## config.mk

```make
export PLATFORM = asap7
export DESIGN_NAME = muldiv_unit_flat
export DESIGN_NICKNAME = d
export VERILOG_FILES = /design/src/rtl/rv32_pkg.sv /design/src/rtl/muldiv_unit_if.sv /design/src/rtl/muldiv_sign_fix.sv /design/src/rtl/muldiv_unit.sv /design/src/flat_wrapper.sv
export SDC_FILE = /design/constraint.sdc
export NUM_CORES = 1
export LEC_CHECK = 0
export ABC_AREA = 1
export BUFFER_PORTS_ARGS = -buffer_cell BUFx4_ASAP7_75t_R
export CAP_MARGIN = 20
export CORE_MARGIN = 1
export CORE_UTILIZATION = 25
export CORNER = BC
export CTS_CLUSTER_SIZE = 8
export DETAILED_ROUTE_END_ITERATION = 16
export GPL_TIMING_DRIVEN = 0
export PLACE_DENSITY = 0.46
export SETUP_SLACK_MARGIN = 5.0
export SYNTH_ARGS = -nofsm -noshare
export SYNTH_HDL_FRONTEND = slang
export SYNTH_SLANG_ARGS = --single-unit
```

## constraint.sdc

```tcl
# times in ps, capacitances in fF
create_clock -name clk -period 540 [get_ports clk]
set_input_delay 108 -clock clk [delete_from_list [all_inputs] [get_ports clk]]
set_output_delay 108 -clock clk [all_outputs]
set_load 1 [all_outputs]
```

## src/rtl/rv32_pkg.sv

```systemverilog
// Shared RV32 types and constants for the iterative multiply/divide unit.
package rv32_pkg;

    localparam int XLEN         = 32;
    localparam int MULDIV_ITERS = 32;

    typedef enum logic [2:0] {
        MUL    = 3'd0,
        MULH   = 3'd1,
        MULHSU = 3'd2,
        MULHU  = 3'd3,
        DIV    = 3'd4,
        DIVU   = 3'd5,
        REM    = 3'd6,
        REMU   = 3'd7
    } muldiv_op_t;

    typedef enum logic [1:0] {
        IDLE = 2'd0,
        CALC = 2'd1,
        DONE = 2'd2
    } muldiv_state_t;

    // The upper funct3 bit separates the divide group from the multiply group.
    function automatic logic is_div_op(muldiv_op_t op);
        return op[2];
    endfunction

endpackage

```

## src/rtl/muldiv_unit_if.sv

```systemverilog
// Request/response bundle between the execute stage and the multiply/divide unit.
interface muldiv_unit_if;
    import rv32_pkg::*;

    logic            start;
    logic            flush;
    muldiv_op_t      funct3;
    logic [XLEN-1:0] op_a;
    logic [XLEN-1:0] op_b;
    logic [4:0]      rd_in;
    logic            busy;
    logic            done;
    logic [XLEN-1:0] result;
    logic [4:0]      rd_out;

    modport master (
        output start, flush, funct3, op_a, op_b, rd_in,
        input  busy, done, result, rd_out
    );

    modport slave (
        input  start, flush, funct3, op_a, op_b, rd_in,
        output busy, done, result, rd_out
    );

endinterface

```

## src/rtl/muldiv_sign_fix.sv

```systemverilog
// Conditional two's-complement negate: turns signed operands into magnitudes
// and re-applies the result sign after the unsigned iteration.
module muldiv_sign_fix #(
    parameter int WIDTH = 32
) (
    input  logic [WIDTH-1:0] value,
    input  logic             negate,
    output logic [WIDTH-1:0] fixed
);

    assign fixed = negate ? -value : value;

endmodule

```

## src/rtl/muldiv_unit.sv

```systemverilog
// Iterative RV32M multiply/divide unit: shift-add multiply and restoring divide,
// one bit per cycle over 32 cycles, with divide-by-zero/overflow answered at once.
module muldiv_unit
    import rv32_pkg::*;
(
    input logic          clk,
    input logic          rst,
    muldiv_unit_if.slave bus
);

    localparam logic [4:0]      LAST_ITER = 5'(MULDIV_ITERS - 1);
    localparam logic [XLEN-1:0] ALL_ONES  = '1;
    localparam logic [XLEN-1:0] INT_MIN   = {1'b1, {(XLEN-1){1'b0}}};

    muldiv_state_t   state, state_next;
    muldiv_op_t      op;
    logic [4:0]      count;
    logic [4:0]      rd_q;
    logic [XLEN-1:0] operand;
    logic [XLEN-1:0] acc_hi;
    logic [XLEN-1:0] acc_lo;
    logic            neg_res;
    logic [XLEN-1:0] result_q;
    logic [4:0]      rd_out_q;
    logic            busy;
    logic            done;
    logic            accept;

    logic            signed_a, signed_b;
    logic            sign_a, sign_b;
    logic            start_neg, start_div, special;
    logic [XLEN-1:0] special_value;
    logic [XLEN-1:0] mag_a, mag_b;

    logic [XLEN:0]     mul_sum;
    logic [XLEN:0]     partial_rem;
    logic              rem_ge;
    logic [XLEN-1:0]   hi_next, lo_next;
    logic [2*XLEN-1:0] fix_in, fix_out;
    logic [XLEN-1:0]   final_result;

    assign accept = bus.start && !bus.flush;

    // Operand signedness, result sign and the RISC-V no-trap corner cases.
    always_comb begin
        signed_a      = bus.funct3 inside {MUL, MULH, MULHSU, DIV, REM};
        signed_b      = bus.funct3 inside {MUL, MULH, DIV, REM};
        sign_a        = signed_a & bus.op_a[XLEN-1];
        sign_b        = signed_b & bus.op_b[XLEN-1];
        start_div     = is_div_op(bus.funct3);
        start_neg     = (bus.funct3 inside {REM, REMU}) ? sign_a : (sign_a ^ sign_b);
        special       = 1'b0;
        special_value = '0;
        if (start_div) begin
            if (bus.op_b == '0) begin
                special       = 1'b1;
                special_value = (bus.funct3 inside {DIV, DIVU}) ? ALL_ONES : bus.op_a;
            end else if (signed_b && bus.op_a == INT_MIN && bus.op_b == ALL_ONES) begin
                special       = 1'b1;
                special_value = (bus.funct3 == DIV) ? INT_MIN : '0;
            end
        end
    end

    muldiv_sign_fix #(.WIDTH(XLEN)) fix_a (
        .value (bus.op_a),
        .negate(sign_a),
        .fixed (mag_a)
    );

    muldiv_sign_fix #(.WIDTH(XLEN)) fix_b (
        .value (bus.op_b),
        .negate(sign_b),
        .fixed (mag_b)
    );

    // Multiply keeps {acc_hi, acc_lo} as product/multiplier pair shifting right;
    // divide shifts the dividend out of acc_lo into a 33-bit partial remainder.
    always_comb begin
        mul_sum     = {1'b0, acc_hi} + (acc_lo[0] ? {1'b0, operand} : '0);
        partial_rem = {acc_hi, acc_lo[XLEN-1]};
        rem_ge      = partial_rem >= {1'b0, operand};
        if (is_div_op(op)) begin
            hi_next = rem_ge ? (partial_rem[XLEN-1:0] - operand) : partial_rem[XLEN-1:0];
            lo_next = {acc_lo[XLEN-2:0], rem_ge};
        end else begin
            hi_next = mul_sum[XLEN:1];
            lo_next = {mul_sum[0], acc_lo[XLEN-1:1]};
        end
    end

    assign fix_in = is_div_op(op)
                  ? {{XLEN{1'b0}}, ((op inside {REM, REMU}) ? hi_next : lo_next)}
                  : {hi_next, lo_next};

    muldiv_sign_fix #(.WIDTH(2*XLEN)) fix_out_inst (
        .value (fix_in),
        .negate(neg_res),
        .fixed (fix_out)
    );

    assign final_result = (op inside {MULH, MULHSU, MULHU}) ? fix_out[2*XLEN-1:XLEN]
                                                           : fix_out[XLEN-1:0];

    always_ff @(posedge clk or negedge rst) begin
        if (!rst) begin
            state <= IDLE;
        end else begin
            state <= state_next;
        end
    end

    always_comb begin
        state_next = state;
        busy       = (state != IDLE);
        done       = 1'b0;
        case (state)
            IDLE: begin
                if (accept) begin
                    state_next = special ? DONE : CALC;
                end
            end
            CALC: begin
                if (bus.flush) begin
                    state_next = IDLE;
                end else if (count == LAST_ITER) begin
                    state_next = DONE;
                end
            end
            DONE: begin
                state_next = IDLE;
                done       = !bus.flush;
            end
            default: begin
                state_next = IDLE;
            end
        endcase
    end

    // Result and rd_out only change on entry to DONE, so a flushed op leaves them intact.
    always_ff @(posedge clk or negedge rst) begin
        if (!rst) begin
            op       <= MUL;
            count    <= '0;
            rd_q     <= '0;
            operand  <= '0;
            acc_hi   <= '0;
            acc_lo   <= '0;
            neg_res  <= 1'b0;
            result_q <= '0;
            rd_out_q <= '0;
        end else begin
            case (state)
                IDLE: begin
                    if (accept) begin
                        op      <= bus.funct3;
                        rd_q    <= bus.rd_in;
                        neg_res <= start_neg;
                        count   <= '0;
                        acc_hi  <= '0;
                        operand <= start_div ? mag_b : mag_a;
                        acc_lo  <= start_div ? mag_a : mag_b;
                        if (special) begin
                            result_q <= special_value;
                            rd_out_q <= bus.rd_in;
                        end
                    end
                end
                CALC: begin
                    if (!bus.flush) begin
                        acc_hi <= hi_next;
                        acc_lo <= lo_next;
                        count  <= count + 5'd1;
                        if (count == LAST_ITER) begin
                            result_q <= final_result;
                            rd_out_q <= rd_q;
                        end
                    end
                end
                default: begin
                end
            endcase
        end
    end

    assign bus.busy   = busy;
    assign bus.done   = done;
    assign bus.result = result_q;
    assign bus.rd_out = rd_out_q;

endmodule
```

## src/flat_wrapper.sv

```systemverilog
// flat-port wrapper written by rule: the top's interface ports become plain ports
module muldiv_unit_flat import rv32_pkg::*;
  (clk, rst, bus_start, bus_flush, bus_funct3, bus_op_a, bus_op_b, bus_rd_in, bus_busy, bus_done, bus_result, bus_rd_out);
  muldiv_unit_if bus_i ();
  input logic clk;
  input logic rst;
  input wire logic [$bits(bus_i.start)-1:0] bus_start;
  input wire logic [$bits(bus_i.flush)-1:0] bus_flush;
  input wire logic [$bits(bus_i.funct3)-1:0] bus_funct3;
  input wire logic [$bits(bus_i.op_a)-1:0] bus_op_a;
  input wire logic [$bits(bus_i.op_b)-1:0] bus_op_b;
  input wire logic [$bits(bus_i.rd_in)-1:0] bus_rd_in;
  output wire logic [$bits(bus_i.busy)-1:0] bus_busy;
  output wire logic [$bits(bus_i.done)-1:0] bus_done;
  output wire logic [$bits(bus_i.result)-1:0] bus_result;
  output wire logic [$bits(bus_i.rd_out)-1:0] bus_rd_out;
  assign bus_i.start = bus_start;
  assign bus_i.flush = bus_flush;
  assign bus_i.funct3 = bus_funct3;
  assign bus_i.op_a = bus_op_a;
  assign bus_i.op_b = bus_op_b;
  assign bus_i.rd_in = bus_rd_in;
  assign bus_busy = bus_i.busy;
  assign bus_done = bus_i.done;
  assign bus_result = bus_i.result;
  assign bus_rd_out = bus_i.rd_out;
  muldiv_unit u_core (.clk(clk), .rst(rst), .bus(bus_i));
endmodule
```

==> impl_metrics.py, run 1 <==
metrics = {
    "critical_path": {
        "critPathCaptureType": "register",
        "path_max_fanout": 10,
        "rr_worst_depth": 24,
        "path_buf_inv": 3,
        "slowest_delay_ps": 40,
        "r2r_end": "u_core.bus.result[10]$_DFFE_PN0P_",
        "cp_common_cell": "NAND2x1",
        "r2r_slack_ps": 15,
        "crit_arrival_ps": 576,
        "critPathSlowestCell": "DFFASRHQNx1",
        "timing_worst_setup_path_type": "reg -> reg",
        "cp_cell_sequence": "BUFx4f -> XNOR2x1 -> NAND2x1 -> INVx2 -> NAND2x1 -> NOR2x1 -> NAND2x1 -> OAI21x1 -> AOI21x1 -> NAND2x2 -> BUFx2 -> NAND2x1 -> NAND2x1 -> NAND2x1 -> AOI21x1 -> NAND2x1 -> NOR2x1 -> NAND2x2 -> NOR2x2 -> NAND2x2 -> OAI21x1 -> XOR2x1 -> AO21x1 -> AOI21x1",
        "worstPathRequired_ps": 590,
        "timing.rr.start": "u_core.operand[26]$_DFFE_PN0P_",
        "cp-start-kind": "register",
        "cp_top_family": "simple AND/OR/NAND/NOR gates",
    },
    "global_routing": {
        "grt.overflow.total": 0,
        "track_usage": 0.102,
        "grt_pass1_wl_mm": 17.9,
        "grt_max_degree": 41,
        "grt_pass1_vias": 24000,
    },
    "cells_and_area": {
        "drive_above_1_share": 0.265,
        "syn_to_final_growth_pct": 11.3,
        "diodes": 0,
        "fin_area_um2": 385,
        "nNetsFinal": 3410,
    },
    "placement": {
        "detailed_place_hpwl_mm": 11.4,
        "place_area_um2": 374,
        "io_buffers": 113,
        "gp_congestion": 0.610,
    },
    "sta": {
        "min_period_ps": 525,
        "fin_skew_ps": 18.4,
        "period_share": 0.973,
        "finalMaxSlewViolations": 0,
        "rsz0062_at_grt": "yes",
        "clock.fmax_mhz": 1900,
        "tightest_slew_ps": 159,
        "finalSetupTns_ps": 0,
        "hold_viol_final": 0,
        "setup_viol": 0,
        "relSlewSlack": 0.505,
    },
    "yosys": {
        "ys_top_cells_by_area": "DFFASRHQNx1, NOR2x1, AOI21x1",
        "synth_area_um2": 345,
        "synth_seq_cells": 149,
        "ys_seq_area_frac": 0.163,
        "ys_types": 50,
        "synth_warnings": 1,
        "synth_top_area_frac": 0.163,
        "synth.avg_cell_area_um2": 0.114,
        "synthCells": 3039,
        "synth_area_leader_cell": "DFFASRHQNx1",
    },
    "min_path": {
        "min-delay-start": "u_core.count[3]$_DFFE_PN0P_",
        "hp-class": "reg -> reg",
        "whs_path_depth": 1,
        "min_to": "u_core.count[3]$_DFFE_PN0P_",
    },
    "power_and_ir_drop": {
        "p_leak_nw": 232,
        "ir_drop_uv": 6600,
        "cellPowerDensity_mw_per_mm2": 23300,
    },
    "drt": {
        "m4_length_mm": 1.05,
        "avgViaCountPerCell": 7.74,
        "wl_mm": 13.3,
        "route.detailed.drc": 0,
        "wl_m3_mm": 6.62,
        "drt_iter0_markers": 460,
        "wl_per_cell_um": 3.60,
        "antenna_left": 0,
        "vias": 28600,
        "wl_m2_mm": 5.43,
        "first_pass_iters": 4,
    },
    "floorplan": {
        "die_w_um": 39.2,
        "design.core.area_mm2": 0.00137,
        "fp.dieH_um": 39.2,
        "floorplan.initialDensity": 0.252,
        "design.die.area_mm2": 0.00153,
        "row_count": 137,
        "ioPinCount": 115,
    },
    "clocking": {
        "clkSinkCount": 149,
        "clk_latency_ps": 73,
        "cts-htree-levels": 4,
        "cts.path.max_buffers": 2,
        "root_buffer": "BUFx8",
        "cts_tree": "done",
        "numCtsBuffers": 17,
        "cts.clk_slew.worst_paths_ps": 12,
    },
    "status": {
        "status": "completed",
    },
    "job": {
        "cap_violations": 0,
    },
}
-- placed cells by master (no fill, tap or decap), types with 17 or more instances in the layout --
master / netlist / routed
AO21x1: 130 / 130
OAI21x1: 257 / 257
OA21x2: 82 / 82
AND2x2: 146 / 146
BUFx3: 20 / 29
BUFx4: 1 / 114
XOR2x2: 173 / 173
NAND3x1: 39 / 39
BUFx16f: 6 / 25
DFFASRHQNx1: 149 / 149
BUFx2: 74 / 74
AO221x1: 39 / 39
NOR3x1: 28 / 28
NAND2x2: 37 / 37
AND3x1: 47 / 47
NAND2x1: 380 / 380
NOR2x2: 35 / 35
OR2x2: 17 / 17
TIEHIx1: 1 / 149
AO22x1: 38 / 38
INVx1: 387 / 383
AOI21x1: 297 / 297
XNOR2x2: 47 / 47
NOR2x1: 448 / 448
BUFx6f: 22 / 24
INVx2: 24 / 28
-- layout make-up --
| type | count | area, µm² |
|---|---|---|
| Multi-Input combinational cell | 2324 | 254 |
| Buffer | 145 | 16.0 |
| Tap cell | 343 | 10.0 |
| Inverter | 420 | 19.1 |
| Clock inverter | 13 | 3.38 |
| Timing Repair Buffer | 127 | 13.6 |
| Fill cell | 6692 | 988 |
| Tie cell | 149 | 6.52 |
| Sequential cell | 149 | 56.5 |
| Clock buffer | 19 | 5.72 |
-- worst max-delay path by stage --
stage	startpoint	endpoint	depth (start not counted)
detailed placement	bus_op_b[0]	u_core.bus.rd_out[0]$_DFFE_PN0P_	21
global placement	bus_op_b[0]	u_core.bus.rd_out[3]$_DFFE_PN0P_	21
floorplan	bus_op_b[1]	u_core.bus.rd_out[0]$_DFFE_PN0P_	20
finish	u_core.operand[26]$_DFFE_PN0P_	u_core.bus.result[10]$_DFFE_PN0P_	24
global route	u_core.operand[26]$_DFFE_PN0P_	u_core.bus.result[18]$_DFFE_PN0P_	26
CTS	u_core.acc_lo[0]$_DFFE_PN0P_	u_core.bus.result[20]$_DFFE_PN0P_	24
-- what timing repair did --
item / 4_1_cts / 5_1_grt
setup buffers: 2 / 9
resized for setup: 0 / 4
endpoints found under the setup margin: 3 / 13
cloned: 0 / 0
hold buffers: 0 / 0
-- where the power goes --
part	switching (mW)	total, mW	leakage, nW	internal [mW]
Sequential	0.184	0.885	17.1	0.701
Combinational	4.67	7.51	208	2.85
Clock	0.248	0.577	6.97	0.329
-- metrics by stage --
step                utilization  cells  worst slack, ps  hold slack, ps  power (mW)
floorplan                     -   3187             67.2            37.9        6.96
global placement          0.272   3643             7.07            39.0        8.30
detailed placement        0.273   3646             5.91            39.5        8.30
CTS                       0.280   3680             6.83            38.5        8.89
global route              0.280   3689             3.53            40.7        9.23
finish                    0.280   3689             14.6            39.2        8.98
-- metal layers --
| metal | global-route usage | vias up | share of wire |
|---|---|---|---|
| M7 | 0 | - | 0 |
| M6 | 0 | 0 | 0.000075 |
| M5 | 0.0115 | 2 | 0.012 |
| M4 | 0.0290 | 142 | 0.079 |
| M3 | 0.213 | 1467 | 0.50 |
| M2 | 0.239 | 16700 | 0.41 |
| M1 | - | 10200 | - |
-- kinds of logic after synthesis --
family / after synthesis / synth area share
adders and majority gates: 2 / 0.000971
and+or+nand+nor: 1210 / 0.335
AOI/OAI and AO/OA: 883 / 0.293
other: 1 / 0.000127
buffers and inverters: 565 / 0.101
xor gates and xnor gates: 229 / 0.107
DFF: 149 / 0.163
-- cells in the mapped netlist, drive strengths merged --
cell,n
NOR2,483
INV,420
NAND2,417
AOI21,297
OAI21,257
XOR2,177
DFFASRHQN,149
AND2,148
BUF,145
AO21,130
OA21,82
XNOR2,52
AND3,47
AO221,39
NAND3,39
AO22,38
NOR3,28
OR2,17
AOI22,15
OAI22,11
OR4,11
AND4,9
AND5,8
OA22,5
AOI221,4
AOI211,3
OR3,3
AO32,1
FA,1
MAJ,1
OA211,1
TIEHI,1
-- state kept, by name (all words and copies together), names as in the netlist --
register	count
u_core.acc_hi	32
u_core.acc_lo	32
u_core.bus.result	32
u_core.operand	32
u_core.bus.rd_out	5
u_core.count	5
u_core.rd_q	5
u_core.op	3
u_core.state	2
u_core.neg_res	1
No activity file was read; power rests on OpenSTA's default activity.
==> inputs of run 2 (changes only) <==
Settings changed: REMOVE_ABC_BUFFERS set to 1.
==> impl_metrics.py, run 2 (synthesis results as in run 1) <==
metrics = {
    "global_routing": {
        "track_usage": 0.0890,
        "grt.overflow.total": 0,
        "grt_max_degree": 63,
        "grt_pass1_vias": 23700,
        "grt_pass1_wl_mm": 16.1,
    },
    "sta": {
        "hold_viol_final": 0,
        "finalSetupTns_ps": 0,
        "period_share": 0.971,
        "tightest_slew_ps": 254,
        "rsz0062_at_grt": "no",
        "setup_viol": 0,
        "fin_skew_ps": 14.4,
        "finalMaxSlewViolations": 0,
        "clock.fmax_mhz": 1910,
        "min_period_ps": 524,
        "relSlewSlack": 0.205,
    },
    "cells_and_area": {
        "drive_above_1_share": 0.269,
        "final_cell_mix": "NOR2x1, INVx1, NAND2x1, AOI21x1, OAI21x1",
        "layout_commonest_cell": "NOR2x1",
        "finalNonFillerCells": 3680,
        "diodes": 0,
        "syn_to_final_growth_pct": 11.7,
        "n_fill_cell": 6660,
        "nNetsFinal": 3401,
    },
    "clocking": {
        "cts_tree": "done",
        "clk_latency_ps": 74,
        "clkSinkCount": 149,
        "cts.path.max_buffers": 2,
        "root_buffer": "BUFx8",
        "numCtsBuffers": 17,
        "cts.clk_slew.worst_paths_ps": 14,
        "cts-htree-levels": 4,
    },
    "critical_path": {
        "rr_worst_depth": 25,
        "path_max_fanout": 7,
        "critPathCaptureType": "register",
        "slowest_delay_ps": 62,
        "critPathSlowestCell": "DFFASRHQNx1",
        "cp-start-kind": "register",
        "crit_arrival_ps": 574,
        "cp_top_family": "simple AND/OR/NAND/NOR gates",
        "timing_worst_setup_path_type": "reg -> reg",
        "path_buf_inv": 5,
        "cp.depth": 25,
        "worstPathRequired_ps": 589,
    },
    "job": {
        "cap_violations": 0,
    },
    "drt": {
        "antenna_left": 0,
        "wl_per_cell_um": 3.15,
        "avgViaCountPerCell": 7.55,
        "drt_iter0_markers": 431,
        "wl_mm": 11.6,
        "first_pass_iters": 4,
        "vias": 27800,
        "route.detailed.drc": 0,
    },
    "placement": {
        "io_buffers": 114,
        "dp.cells": 3526,
        "detailed_place_hpwl_mm": 9.47,
        "gp_congestion": 0.602,
    },
    "floorplan": {
        "ioPinCount": 115,
        "fp.dieH_um": 39.2,
        "design.die.area_mm2": 0.00153,
        "floorplan.initialDensity": 0.252,
        "row_count": 137,
        "die_w_um": 39.2,
        "design.core.area_mm2": 0.00137,
    },
    "min_path": {
        "whs_path_depth": 1,
        "hp-class": "reg -> reg",
    },
    "power_and_ir_drop": {
        "cellPowerDensity_mw_per_mm2": 23200,
        "ir_drop_uv": 5410,
        "p_leak_nw": 236,
    },
    "status": {
        "status": "completed",
    },
}
## run 2: stage by stage
step	utilization	cell area (µm²)	hold WS, ps	worst slack, ps	power [mW]
6_report	0.281	386	39.3	15.7	8.96
5_1_grt	0.281	386	39.6	5.49	9.24
4_1_cts	0.274	376	39.7	0.460	8.64
3_5_place_dp	0.266	365	39.4	-54.6	7.91
3_3_place_gp	0.261	358	39.1	-914	8.20
2_1_floorplan	-	336	37.9	-515	6.88
## run 2: final timing paths
kind | start | endpoint | slack (ps)
worst max register to register | u_core.acc_hi[21]$_DFFE_PN0P_ | u_core.bus.result[17]$_DFFE_PN0P_ | 16
worst max-delay path | u_core.acc_hi[21]$_DFFE_PN0P_ | u_core.bus.result[17]$_DFFE_PN0P_ | 16
worst min-delay path | u_core.count[3]$_DFFE_PN0P_ | u_core.count[3]$_DFFE_PN0P_ | 39
min in group asynchronous | rst | u_core.bus.rd_out[2]$_DFFE_PN0P_ | 43
worst min register to register | u_core.count[3]$_DFFE_PN0P_ | u_core.count[3]$_DFFE_PN0P_ | 39
max in group asynchronous | rst | u_core.bus.result[2]$_DFFE_PN0P_ | 381
## run 2: layout make-up
| type | count | area, µm² | area share |
|---|---|---|---|
| clock buffers | 19 | 5.77 | 0.0150 |
| clock inverters | 13 | 1.95 | 0.00506 |
| inverters | 420 | 19.2 | 0.0497 |
| multi-input cells | 2328 | 255 | 0.662 |
| flip-flops and latches | 149 | 56.5 | 0.146 |
| well taps | 343 | 10.0 | 0.0259 |
| tie cells | 149 | 6.52 | 0.0169 |
| repair buffers | 259 | 30.7 | 0.0795 |
## run 2: power by group
part	switching, mW	total (mW)	internal (mW)
Combinational	4.44	7.43	3.00
Clock	0.234	0.567	0.333
Sequential	0.258	0.959	0.701
## run 2: repair_timing
item / CTS / global route
endpoints found under the setup margin: 32 / 31
setup buffers: 20 / 96
cloned: 4 / 1
hold buffers: 0 / 0
gates resized for setup: 4 / 19
pin swaps: 3 / 23
## run 2: layer usage
metal | global-route usage | share of wire | wire (µm)
M7 | 0 | 0 | 0
M6 | 0 | 0 | 0
M5 | 0.0129 | 0.016 | 188
M4 | 0.0146 | 0.057 | 662
M3 | 0.188 | 0.51 | 5860
M2 | 0.215 | 0.42 | 4860
==> inputs of run 3 (changes only) <==
Settings changed: CTS_BUF_LIST set to BUFx8_ASAP7_75t_R BUFx16f_ASAP7_75t_R.
==> impl_metrics.py, run 3 (synthesis results as in run 1) <==
metrics = {
    "critical_path": {
        "path_buf_inv": 3,
        "worstPathRequired_ps": 589,
        "crit_arrival_ps": 574,
        "critPathSlowestCell": "AND4x1",
        "slowest_delay_ps": 37,
        "timing_worst_setup_path_type": "in -> reg",
        "cp_top_family": "simple AND/OR/NAND/NOR gates",
        "path_max_fanout": 33,
        "critPathCaptureType": "register",
        "cp_cell_sequence": "BUFx4 -> INVx1 -> NAND2x1 -> OR4x1 -> OR4x1 -> NOR2x1 -> NAND2x1 -> NOR2x1 -> AND3x1 -> AND4x1 -> NAND2x1 -> NOR2x1 -> NAND2x1 -> OR2x2 -> AO21x1 -> OAI21x1 -> NAND2x2 -> BUFx16f -> AND2x2 -> AOI21x1",
        "cp_common_cell": "NAND2x1",
        "r2r_slack_ps": 16,
        "cp-start-kind": "input port",
    },
    "clocking": {
        "root_buffer": "BUFx8",
        "clk_latency_ps": 74,
        "cts-htree-levels": 4,
        "clkSinkCount": 149,
        "numCtsBuffers": 17,
        "cts_hold_buf": 0,
        "cts.path.max_buffers": 2,
        "cts.clk_slew.worst_paths_ps": 14,
        "cts_tree": "done",
    },
    "status": {
        "status": "completed",
    },
    "placement": {
        "detailed_place_hpwl_mm": 9.47,
        "io_buffers": 114,
        "dpl_worst_slack_ps": -54.6,
        "gp_congestion": 0.602,
    },
    "drt": {
        "wl_mm": 11.6,
        "avgViaCountPerCell": 7.56,
        "wl_m2_mm": 4.88,
        "drt_iter0_markers": 446,
        "route.detailed.drc": 0,
        "wl_m3_mm": 5.86,
        "wl_per_cell_um": 3.15,
        "m4_length_um": 647,
        "antenna_left": 0,
        "vias": 27800,
        "first_pass_iters": 4,
    },
    "sta": {
        "min_period_ps": 525,
        "finalMaxSlewViolations": 0,
        "fin_skew_ps": 14.4,
        "hold_viol_final": 0,
        "setup_slack_ps": 14.8,
        "relSlewSlack": 0.201,
        "period_share": 0.973,
        "finalSetupTns_ps": 0,
        "tightest_slew_ps": 256,
        "setup_viol": 0,
        "clock.fmax_mhz": 1900,
        "rsz0062_at_grt": "no",
    },
    "power_and_ir_drop": {
        "fin_total_pwr_mw": 8.93,
        "swShare": 0.551,
        "switchingPower_mw": 4.92,
        "p_seq_frac": 0.107,
        "internal_power_mw": 4.01,
        "clockPowerShare": 0.061,
        "p_leak_nw": 235,
        "cellPowerDensity_mw_per_mm2": 23200,
        "p_comb_frac": 0.832,
        "ir_drop_uv": 5380,
    },
    "global_routing": {
        "grt_max_degree": 63,
        "track_usage": 0.0890,
        "grt.overflow.total": 0,
        "grt_pass1_vias": 23700,
        "grt_pass1_wl_mm": 16.1,
    },
    "floorplan": {
        "fp.dieH_um": 39.2,
        "design.core.area_mm2": 0.00137,
        "design.die.area_mm2": 0.00153,
        "floorplan.initialDensity": 0.252,
        "ioPinCount": 115,
        "die_w_um": 39.2,
        "row_count": 137,
    },
    "cells_and_area": {
        "register_area_um2": 56.5,
        "n_fill_cell": 6660,
        "syn_to_final_growth_pct": 11.6,
        "drive_above_1_share": 0.269,
        "final_cell_mix": "NOR2x1, INVx1, NAND2x1, AOI21x1, OAI21x1",
        "diodes": 0,
        "layout_commonest_cell": "NOR2x1",
        "nNetsFinal": 3401,
        "multi_input_area_um2": 255,
        "post-route-util": 0.281,
    },
    "job": {
        "cap_violations": 0,
    },
    "min_path": {
        "hp-class": "reg -> reg",
    },
}
-- run 3: metal layers --
| metal | up-vias | part of all wire | GRT usage |
|---|---|---|---|
| M2 | 16300 | 0.42 | 0.215 |
| M4 | 116 | 0.056 | 0.0146 |
| M5 | 0 | 0.016 | 0.0129 |
| M1 | 10200 | - | - |
| M6 | 0 | 0 | 0 |
| M7 | - | 0 | 0 |
| M3 | 1261 | 0.51 | 0.188 |
-- run 3: power groups by stage --
stage	logic [mW]	clock network (mW)	registers, mW
2_1_floorplan	5.83	0	1.05
3_3_place_gp	7.05	0	1.15
3_5_place_dp	6.85	0	1.05
4_1_cts	7.04	0.546	1.03
5_1_grt	7.68	0.567	0.970
6_report	7.43	0.544	0.959
-- run 3: through the flow --
stage / hold slack [ps] / instances / instance area [µm²]
after floorplan: 37.9 / 3042 / 336
after global placement: 39.1 / 3499 / 358
after detailed placement: 39.4 / 3526 / 365
after CTS: 39.7 / 3582 / 375
after global routing: 39.6 / 3680 / 386
final: 39.3 / 3680 / 386
-- run 3: repair_timing --
item,in CTS,in global routing
hold endpoints to repair,0,0
setup buffers,20,96
cloned,4,1
pin swaps,3,22
gates resized for setup,4,19
setup endpoints to repair,32,31
-- run 3: layout make-up --
cell class              instances  share of cell area
tie cells                     149              0.0169
well taps                     343              0.0259
multi-input cells            2328               0.662
clock buffers                  17              0.0138
repair buffers                259              0.0796
inverters                     420              0.0497
flip-flops and latches        149               0.147
clock inverters                15             0.00537
-- run 3: path summary, 6_finish.rpt --
| path | from | end | cells after the start |
|---|---|---|---|
| setup / recovery | bus_op_b[0] | u_core.bus.result[2]$_DFFE_PN0P_ | 20 |
| hold / removal | u_core.count[3]$_DFFE_PN0P_ | u_core.count[3]$_DFFE_PN0P_ | 1 |
| setup reg to reg | u_core.acc_hi[21]$_DFFE_PN0P_ | u_core.bus.result[17]$_DFFE_PN0P_ | 25 |
| hold reg to reg | u_core.count[3]$_DFFE_PN0P_ | u_core.count[3]$_DFFE_PN0P_ | 1 |
| max in group asynchronous | rst | u_core.bus.result[2]$_DFFE_PN0P_ | 2 |
| min in group asynchronous | rst | u_core.bus.rd_out[2]$_DFFE_PN0P_ | 1 |
